$ cat config.mk
export PLATFORM = asap7
export DESIGN_NAME = nexys2_keypad_scanner
export DESIGN_NICKNAME = d
export VERILOG_FILES = /design/src/rtl/nexys2_keypad_scanner.sv
export SDC_FILE = /design/constraint.sdc
export NUM_CORES = 1
export LEC_CHECK = 0
export ABC_AREA = 1
export CAP_MARGIN = 20
export CORE_ASPECT_RATIO = 0.8
export CORE_MARGIN = 1
export CORE_UTILIZATION = 35
export CORNER = BC
export DETAILED_ROUTE_END_ITERATION = 12
export DONT_BUFFER_PORTS = 1
export SYNTH_ARGS = -nofsm -noshare
export SYNTH_HDL_FRONTEND = slang
export SYNTH_SLANG_ARGS = --single-unit
$ cat constraint.sdc
# times in ps, capacitances in fF
create_clock -name clk -period 1128 [get_ports clk]
set_clock_uncertainty 20 [all_clocks]
set_input_delay 169.2 -clock clk [delete_from_list [all_inputs] [get_ports clk]]
set_output_delay 169.2 -clock clk [all_outputs]
set_load 5 [all_outputs]
$ cat src/rtl/nexys2_keypad_scanner.sv
// nexys2_keypad_scanner
//   Scans a 4x4 hex keypad (Pmod KYPD style): drives one column low at a time,
//   samples the four pulled-up rows, debounces whole-frame results and hands the
//   decoded hex code to the control logic through a valid/ack handshake.
//
//   Optional feature: define NEXYS2_KEYPAD_REPEAT_EN to enable auto-repeat while
//   a key stays held (REPEAT_DELAY_SCANS frames to the first repeat, then one
//   every REPEAT_RATE_SCANS frames). Without it each press yields one accept.
//
// Ports:
//   clk        system clock
//   rst        synchronous, active-high reset
//   row_in     keypad rows, active-low, asynchronous to clk
//   col_out    keypad column drive, active-low, exactly one bit low
//   key_code   hex code of the last accepted key
//   key_valid  high while key_code holds an unacknowledged key
//   key_ack    consumer acknowledge, sampled on clk
//   key_down   high while the debounced key is held
//   overrun    sticky; a key was accepted while key_valid was still high
module nexys2_keypad_scanner #(
    parameter int unsigned DWELL_W            = 16,
    parameter int unsigned DEBOUNCE_SCANS     = 4,
    parameter int unsigned REPEAT_DELAY_SCANS = 100,
    parameter int unsigned REPEAT_RATE_SCANS  = 25
) (
    input  logic       clk,
    input  logic       rst,
    input  logic [3:0] row_in,
    output logic [3:0] col_out,
    output logic [3:0] key_code,
    output logic       key_valid,
    input  logic       key_ack,
    output logic       key_down,
    output logic       overrun
);

    localparam int unsigned NLINE = 4;
    localparam int unsigned DB_W  = 4;
    localparam int unsigned LCN_W = 5;
    localparam logic [DB_W-1:0] DB_LIM = DB_W'(DEBOUNCE_SCANS);
    localparam logic [DB_W-1:0] DB_ONE = DB_W'(1);

    // Elaboration-time guard on the supported parameter ranges
    if (DWELL_W < 2 || DEBOUNCE_SCANS < 1 || DEBOUNCE_SCANS > 15 ||
        REPEAT_DELAY_SCANS < 1 || REPEAT_RATE_SCANS < 1) begin : g_bad_config
        $error("nexys2_keypad_scanner: parameter out of range");
    end

    typedef enum logic [1:0] {
        IDLE       = 2'd0,
        PRESS_DB   = 2'd1,
        PRESSED    = 2'd2,
        RELEASE_DB = 2'd3
    } state_t;

    // Row/column position to hex legend of the keypad
    function automatic logic [3:0] key_map(input logic [1:0] r, input logic [1:0] c);
        logic [3:0] code;
        case ({r, c})
            4'h0: code = 4'h1;
            4'h1: code = 4'h2;
            4'h2: code = 4'h3;
            4'h3: code = 4'hA;
            4'h4: code = 4'h4;
            4'h5: code = 4'h5;
            4'h6: code = 4'h6;
            4'h7: code = 4'hB;
            4'h8: code = 4'h7;
            4'h9: code = 4'h8;
            4'hA: code = 4'h9;
            4'hB: code = 4'hC;
            4'hC: code = 4'h0;
            4'hD: code = 4'hF;
            4'hE: code = 4'hE;
            default: code = 4'hD;
        endcase
        return code;
    endfunction

    logic [3:0]         row_meta;
    logic [3:0]         row_sync;
    logic [DWELL_W-1:0] dwell_cnt;
    logic               dwell_max;
    logic [1:0]         col_idx;
    logic [1:0]         col_idx_inc;
    logic [3:0][3:0]    low_smp;     // [col][row], 1 = row seen low
    logic               frame_done;
    logic [LCN_W-1:0]   low_cnt;
    logic [3:0]         low_code;
    logic               frame_none;
    logic               frame_single;

    state_t             state;
    state_t             state_nxt;
    logic [DB_W-1:0]    db_cnt;
    logic [DB_W-1:0]    db_cnt_nxt;
    logic [DB_W-1:0]    db_inc;
    logic [3:0]         cand;
    logic [3:0]         cand_nxt;
    logic [3:0]         code_nxt;
    logic               valid_nxt;
    logic               down_nxt;
    logic               ovr_nxt;
    logic               accept;
    logic [3:0]         accept_code;

`ifdef NEXYS2_KEYPAD_REPEAT_EN
    localparam int unsigned REP_MAX = (REPEAT_DELAY_SCANS > REPEAT_RATE_SCANS) ?
                                      REPEAT_DELAY_SCANS : REPEAT_RATE_SCANS;
    localparam int unsigned REP_W   = $clog2(REP_MAX + 1);
    localparam logic [REP_W-1:0] REP_DELAY = REP_W'(REPEAT_DELAY_SCANS);
    localparam logic [REP_W-1:0] REP_RATE  = REP_W'(REPEAT_RATE_SCANS);

    logic [REP_W-1:0] rep_cnt;
    logic [REP_W-1:0] rep_cnt_nxt;
    logic [REP_W-1:0] rep_inc;
    logic             rep_armed;
    logic             rep_armed_nxt;
`endif

    assign dwell_max   = &dwell_cnt;
    assign col_idx_inc = col_idx + 2'd1;
    assign db_inc      = db_cnt + DB_ONE;

    // Row synchronizer, column dwell timer and per-column row capture
    always_ff @(posedge clk) begin : scan_reg
        if (rst) begin
            row_meta   <= '1;
            row_sync   <= '1;
            dwell_cnt  <= '0;
            col_idx    <= '0;
            col_out    <= 4'b1110;
            low_smp    <= '0;
            frame_done <= 1'b0;
        end else begin
            row_meta   <= row_in;
            row_sync   <= row_meta;
            dwell_cnt  <= dwell_cnt + DWELL_W'(1);
            frame_done <= dwell_max && (col_idx == 2'd3);
            if (dwell_max) begin
                low_smp[col_idx] <= ~row_sync;
                col_idx          <= col_idx_inc;
                col_out          <= ~(4'b0001 << col_idx_inc);
            end
        end
    end

    // Frame classification: number of low row bits and code of the last one found
    always_comb begin : frame_classify
        low_cnt  = '0;
        low_code = '0;
        for (int c = 0; c < NLINE; c++) begin
            for (int r = 0; r < NLINE; r++) begin
                if (low_smp[c][r]) begin
                    low_cnt  = low_cnt + LCN_W'(1);
                    low_code = key_map(2'(r), 2'(c));
                end
            end
        end
    end

    assign frame_none   = (low_cnt == '0);
    assign frame_single = (low_cnt == LCN_W'(1));

    // Debounce FSM and handshake registers
    always_ff @(posedge clk) begin : fsm_reg
        if (rst) begin
            state     <= IDLE;
            db_cnt    <= '0;
            cand      <= '0;
            key_code  <= '0;
            key_valid <= 1'b0;
            key_down  <= 1'b0;
            overrun   <= 1'b0;
`ifdef NEXYS2_KEYPAD_REPEAT_EN
            rep_cnt   <= '0;
            rep_armed <= 1'b0;
`endif
        end else begin
            state     <= state_nxt;
            db_cnt    <= db_cnt_nxt;
            cand      <= cand_nxt;
            key_code  <= code_nxt;
            key_valid <= valid_nxt;
            key_down  <= down_nxt;
            overrun   <= ovr_nxt;
`ifdef NEXYS2_KEYPAD_REPEAT_EN
            rep_cnt   <= rep_cnt_nxt;
            rep_armed <= rep_armed_nxt;
`endif
        end
    end

    // Next-state, accept decision and handshake update
    always_comb begin : fsm_next
        state_nxt   = state;
        db_cnt_nxt  = db_cnt;
        cand_nxt    = cand;
        down_nxt    = key_down;
        code_nxt    = key_code;
        valid_nxt   = key_valid;
        ovr_nxt     = overrun;
        accept      = 1'b0;
        accept_code = cand;
`ifdef NEXYS2_KEYPAD_REPEAT_EN
        rep_cnt_nxt   = rep_cnt;
        rep_armed_nxt = rep_armed;
        rep_inc       = rep_cnt + REP_W'(1);
`endif

        if (frame_done) begin
            case (state)
                IDLE: begin
                    if (frame_single) begin
                        cand_nxt = low_code;
                        if (DB_LIM == DB_ONE) begin
                            accept      = 1'b1;
                            accept_code = low_code;
                            state_nxt   = PRESSED;
                        end else begin
                            db_cnt_nxt = DB_ONE;
                            state_nxt  = PRESS_DB;
                        end
                    end
                end
                PRESS_DB: begin
                    if (frame_single && (low_code == cand)) begin
                        if (db_inc == DB_LIM) begin
                            accept    = 1'b1;
                            state_nxt = PRESSED;
                        end else begin
                            db_cnt_nxt = db_inc;
                        end
                    end else if (frame_single) begin
                        // A different single key restarts the count on the new code
                        cand_nxt   = low_code;
                        db_cnt_nxt = DB_ONE;
                    end else begin
                        state_nxt = IDLE;
                    end
                end
                PRESSED: begin
                    if (frame_none) begin
                        if (DB_LIM == DB_ONE) begin
                            down_nxt  = 1'b0;
                            state_nxt = IDLE;
                        end else begin
                            db_cnt_nxt = DB_ONE;
                            state_nxt  = RELEASE_DB;
                        end
`ifdef NEXYS2_KEYPAD_REPEAT_EN
                        rep_cnt_nxt   = '0;
                        rep_armed_nxt = 1'b0;
`endif
                    end else begin
`ifdef NEXYS2_KEYPAD_REPEAT_EN
                        // First repeat after the delay, later ones at the rate
                        if (rep_inc == (rep_armed ? REP_RATE : REP_DELAY)) begin
                            accept        = 1'b1;
                            rep_cnt_nxt   = '0;
                            rep_armed_nxt = 1'b1;
                        end else begin
                            rep_cnt_nxt = rep_inc;
                        end
`endif
                    end
                end
                RELEASE_DB: begin
                    if (frame_none) begin
                        if (db_inc == DB_LIM) begin
                            down_nxt  = 1'b0;
                            state_nxt = IDLE;
                        end else begin
                            db_cnt_nxt = db_inc;
                        end
                    end else begin
                        state_nxt = PRESSED;
                    end
                end
                default: state_nxt = IDLE;
            endcase
        end

        if (accept) begin
            code_nxt  = accept_code;
            valid_nxt = 1'b1;
            down_nxt  = 1'b1;
            if (key_valid && !key_ack) begin
                ovr_nxt = 1'b1;
            end else if (key_ack) begin
                ovr_nxt = 1'b0;
            end
        end else if (key_ack && key_valid) begin
            valid_nxt = 1'b0;
            ovr_nxt   = 1'b0;
        end
    end

endmodule
Word level (Yosys, flattened, before mapping)
Cells that the tools add are included.
{"block": "classes", "mux": 66, "bitwise_logic": 2, "n_shift": 1, "n_eq_ne": 15, "n_addsub": 18, "order_cmp": 2, "n_reduce_logical": 20}
{"operator": "$mux W4", "n": 23}
{"operator": "$add A5 B1 Y5 const B", "n": 15}
{"operator": "$mux W5", "n": 15}
{"operator": "$add A16 B1 Y16 const B", "n": 1}
{"operator": "$bwmux W16", "n": 1}
{"operator": "$mux W1", "n": 16}
{"operator": "$pmux W4 S4", "n": 1}
{"operator": "$reduce_and A16 Y1", "n": 1}
{"operator": "$mux W2", "n": 7}
{"operator": "$reduce_bool A2 Y1", "n": 6}
{"operator": "$ne A3 B3 Y1 const B", "n": 3}
{"operator": "$demux W4 S2", "n": 1}
{"operator": "$ne A2 B2 Y1 const B", "n": 4}
{"operator": "$not A4 Y4", "n": 2}
{"operator": "$pmux W2 S4", "n": 1}
{"operator": "$pmux W4 S2", "n": 1}
{"operator": "$eq A2 B2 Y1 const B", "n": 3}
{"operator": "$reduce_and A3 Y1", "n": 2}
{"operator": "$reduce_and A6 Y1", "n": 1}
{"operator": "$eq A5 B1 Y1 const B", "n": 1}
{"operator": "$logic_and A1 B1 Y1", "n": 5}
{"operator": "$logic_not A5 Y1", "n": 1}
{"operator": "$add A4 B1 Y4 const B", "n": 1}
{"operator": "$eq A4 B3 Y1 const B", "n": 1}
{"operator": "11 further kinds", "n": 11}
{"block": "totals", "elab_cells": 141, "output_inout_bits": 11, "regBits": 64}

Depth between registers and ports, before layout
{"block": "logic_depth", "depth_word": 38, "mapped_depth": 30}

Worst setup path before layout
Ideal clock, no wire load.
{"block": "synth_timing", "path_kind": "register to register", "startpoint": "register low_smp[1] in the netlist's numbering", "endpoint": "register cand[0] (netlist: accept_code[0])", "required_ps": 1092.9, "slack_ps": 518.6, "t_arrival_ps": 574.3, "setup_time_ps": 15.1, "path_stages_with_launch": 29, "n_path_buf": 1, "path_cell_list": "DFFHQNx1 > BUFx6f > XOR2x1 > XOR2x2 > NOR2x1 > OAI21x1 > NAND3x2 > NAND2x2 > FAx1 > XNOR2x2 > XOR2x2 > XOR2x2 > XOR2x2 > XOR2x2 > XOR2x2 > XOR2x2 > NOR2x1 > INVx1 > NOR2x2 > NOR2x2 > INVx2 > AOI21x1 > NOR2x1 > OAI21x1 > NOR2x2 > NAND3x2 > NAND2x2 > AOI21x1 > OA21x2"}
{"block": "synth_via", "elab_chain_cells": 33, "word_cells_on_any_way": 52, "classes_between": "add/sub: 14; eq/ne: 3; mux: 33; reduce/logical: 2"}
{"element": "from (decl)", "line_no": "86", "text": "logic [3:0][3:0] low_smp;"}
{"element": "from (signal, indexed assignment)", "line_no": "141", "text": "low_smp[col_idx] <= ~row_sync;"}
{"element": "$mux W5", "line_no": "154", "text": "if (low_smp[c][r]) begin"}
{"element": "$add A5 B1 Y5", "line_no": "155", "text": "low_cnt = low_cnt + LCN_W'(1);"}
{"element": "$mux W5", "line_no": "154"}
{"element": "$add A5 B1 Y5", "line_no": "155"}
{"element": "$mux W5", "line_no": "154"}
{"element": "$add A5 B1 Y5", "line_no": "155"}
{"element": "$mux W5", "line_no": "154"}
{"element": "$add A5 B1 Y5", "line_no": "155"}
{"element": "(+17 left out)"}
{"element": "$add A5 B1 Y5", "line_no": "155"}
{"element": "$mux W5", "line_no": "154"}
{"element": "$add A5 B1 Y5", "line_no": "155"}
{"element": "$mux W5", "line_no": "154"}
{"element": "$eq A5 B1 Y1", "line_no": "163", "text": "assign frame_single = (low_cnt == LCN_W'(1));"}
{"element": "$mux W4 or $logic_and A1 B1 Y1 (tied branches)", "line_no": "214, 234, 227"}
{"element": "$mux W4 or $ne A2 B2 Y1 (tied branches)"}
{"element": "$pmux W4 S2 or $reduce_and A3 Y1 (tied branches)"}
{"element": "to (signal assigned)", "line_no": "182", "text": "cand <= cand_nxt;"}
{"element": "to (decl)", "line_no": "98", "text": "logic [3:0] cand;"}
Parallel ways exist; a longest one is shown, timed or not. The select of a mux whose other input is x is not followed.
A chain may end at the register's enable or synchronous reset.

Final worst setup path
{"block": "layout_timing", "startpoint": "register low_smp[1] in the netlist's numbering", "endpoint": "register cand[2] (netlist: accept_code[2])"}
Same word-level chain as after synthesis.

==> metrics.md <==
| Metric | Value |
|---|---|
| Total Wirelength | `966 um` |
| Top post-synthesis cells by count | `INVx1, DFFHQNx1, AOI21x1, NAND2x1, OAI21x1` |
| PD cells | `2660 nW/um^2` |
| PortBufs | `0` |
| Internal power | `0.000144 W` |
| HPWL after DPL | `785 um` |
| CTS Buf Count | `9` |
| Hold WC Path Type | `flip-flop to flip-flop` |
| Inserted Diodes | `0` |
| Largest family of logic cells by synthesized area | `compound AO/OA/AOI/OAI gates` |
| Ys Warns | `1` |
| Worst VDD drop | `0.000796 V` |
| Die width | `17.1 um` |
| FMAX | `1560 MHz` |
| Drt first pass iters | `4` |
| Total global routing overflow | `0` |
| Die footprint | `241 um^2` |
| Vias in the first global route | `3,922` |
| Htree depth | `3` |
| Critical path peak fanout | `8` |
| Max-slew violations | `0` |
| Status | `finished clean` |
| Compound-Gate Fraction of Synth Area | `30.0%` |
| Final Setup Violations | `0` |
| Ys async rst share | `0%` |
| Final ANT Viol Nets | `0` |
| Clk pin slew, worst setup/hold paths | `19 ps` |
| Synth cell types | `31` |
| Max-cap viol count | `0` |
| CTS tree | `done` |
| Adder-cell area share of the yosys netlist | `0.526%` |
| RSZ-0062 raised after global routing | `false` |
| Crit. End Element | `flip-flop` |
| CP most frequent cell | `XOR2x2` |
| Clock power share | `51.0%` |
| Mapped Nets | `542` |
| Slowest CP cell | `DFFHQNx1` |
| Initial DRC Count | `76` |
| Share of cells above drive strength 1 | `21.5%` |
| Clock Tree Buf Depth | `2` |
| Simple-gate area share of the yosys netlist | `26.0%` |
| WP buf/inv | `2` |
| Synth top area share | `29.3%` |
| Largest net degree at the start of global routing | `35` |
| Worst-Skew Late Latency | `48 ps` |
| HP Start | `row_meta[1]` |
| Top delay family on crit path | `XOR/XNOR gates` |
| Rel. slew slack | `42.1%` |
| Top_reg_cell synth | `DFFHQNx1` |
| Max incr delay on CP | `56 ps` |
| Setup TNS | `0 ps` |
| Post-CTS setup repair buffer count | `0` |
| Starting density of the core | `35.6%` |
| Min Tclk post-route | `641 ps` |
| Sw power | `0.0000377 W` |
| IO Count | `18` |
| Xor-xnor portion of the synthesized cell area | `6.13%` |
| Register share of total power | `47.5%` |
| Root cell of the clock tree | `BUFx4` |
| Avg Inst Size Synth | `0.119 um^2` |
| Layout area overhead | `6.99%` |
| GPL Wtd Cong | `0.556` |
| Hold slack | `8.41 ps` |
| Vias per Instance | `6.47` |
| Routed wire per std cell | `1.54 um` |
| CP Data Arrival Time | `659 ps` |
| Least-Margin Pin Slew | `185 ps` |
| Die Height | `14.1 um` |
| Crit share post-route | `56.8%` |
| Worst Path Class, Setup | `flip-flop to flip-flop` |
| Largest area contributor in the netlist | `DFFHQNx1` |
| Synth area leaders | `DFFHQNx1, AOI21x1, OAI21x1` |
| Switching Fraction | `20.7%` |
| Cell Rows | `44` |
| Cell Area, Synth | `63.8 um^2` |
| #FFs+latches synth | `64` |
| Leakage power | `47.0 nW` |
| RR Startpoint | `low_smp[1]` |
| Number of hold violations in the final report | `0` |
| Critical path origin | `low_smp[1]` |
| Global-route usage over all layers | `5.22%` |
| Startpoint types | `flip-flop` |
| CP required | `1147 ps` |
| DRC viols | `0` |
| CTS sink count | `64` |
| Most numerous cell in the Yosys netlist | `INVx1` |
| Post-cts gate resize count | `0` |
| Cells after Synth | `534` |
| Core region area | `179 um^2` |
| Post-synthesis sequential area ratio | `29.3%` |
| Final #Nets | `542` |
| Via count | `4,055` |
| Hold_buf cts | `0` |
| Combinational share of power | `1.5%` |
| First-pass GRT wire length | `1690 um` |
==> layer usage <==
| metal | wire length [um] | up-vias | track usage, % |
|---|---|---|---|
| M4 | 55 | 20 | 1.81 |
| M7 | 0 | - | 0 |
| M1 | - | 1732 | - |
| M2 | 434 | 2189 | 12.6 |
| M6 | 0 | 0 | 0 |
| M3 | 458 | 114 | 10.1 |
| M5 | 18 | 0 | 0.877 |
==> power groups by stage <==
stage	Clock [W]	Sequential [W]	Combinational, W
final	0.0000925	0.0000863	0.00000274
after global routing	0.0000961	0.0000863	0.00000291
after CTS	0.0000931	0.0000864	0.00000275
after detailed placement	0	0.0000896	0.00000274
after global placement	0	0.0000896	0.00000270
after floorplan	0	0.0000895	0.00000339
==> placed cells by master, fill, tap and decap left out, types with 3 or more instances in the layout <==
cell type and count:
NOR2x2 6, NOR2x1 36, NOR3x1 3, XNOR2x2 4, AO21x1 36, INVx1 86
OR2x2 6, NAND3x1 14, XOR2x2 16, BUFx24 3, NAND2x1 48, XOR2x1 4
OAI21x1 47, NAND2x2 4, INVx3 4, AND2x2 20, BUFx4 9, AOI21x1 53
DFFHQNx1 64, OA21x2 19, OA211x2 13, AND3x1 23, INVx2 6, AO22x1 5
==> worst reg2reg max path: stages, from the launching register on <==
cell	delay [ps]
DFFHQNx1	56
XOR2x1	30
XOR2x2	33
NOR2x1	13
OAI21x1	21
NAND3x2	18
NAND2x2	17
FAx1	42
XNOR2x2	31
XOR2x2	25
XOR2x2	25
XOR2x2	25
XOR2x2	25
XOR2x2	25
XOR2x2	26
NOR2x1	12
INVx1	14
NOR2x2	15
NOR2x2	14
INVx2	10
AOI21x1	11
NOR2x1	14
OAI21x1	15
NOR2x2	22
NAND3x2	23
NAND2x2	18
AOI21x1	13
OA21x2	17
==> logic make-up (layout without fill, tap and decap cells) <==
family | after synthesis | count (layout)
buffers and inverters | 105 | 110
DFF | 64 | 64
AOI/OAI and AO/OA | 175 | 175
and+or+nand+nor | 164 | 164
adders and majority gates | 2 | 2
xor gates and xnor gates | 24 | 24
==> cell type report <==
type                    count  area [um^2]
clock buffers              13         2.30
clock inverters             3        0.467
fillers                   838          111
inverters                  94         4.26
multi-input cells         365         40.0
flip-flops and latches     64         18.7
well taps                  88         2.57
==> metrics by stage <==
stage	utilization (%)	std cells	cell area, um^2	setup slack, ps	total power [W]
finish	38.1	627	68.2	487	0.000182
global route	38.1	627	68.2	460	0.000185
CTS	38.1	627	68.2	487	0.000182
detailed placement	36.6	611	65.5	485	0.0000923
global placement	36.6	611	65.5	494	0.0000923
floorplan	-	534	63.8	519	0.0000929
==> path summary, 6_finish.rpt <==
check             cells after the start  slack (ps)              to
setup reg to reg                     27         487  accept_code[2]
hold / removal                        1           8     row_sync[1]
setup / recovery                     27         487  accept_code[2]
hold reg to reg                       1           8     row_sync[1]
==> sequential cells by signal, indices dropped and copies added, names as in the netlist <==
signal and cells:
key_down 1, col_out 4, dwell_cnt 16, key_code 4
row_meta 4, frame_done 1, overrun 1, db_cnt 4
col_idx 2, key_valid 1, row_sync 4, state 2
low_smp 16, accept_code 4
Note: power is estimated with default switching activity, not from simulation.
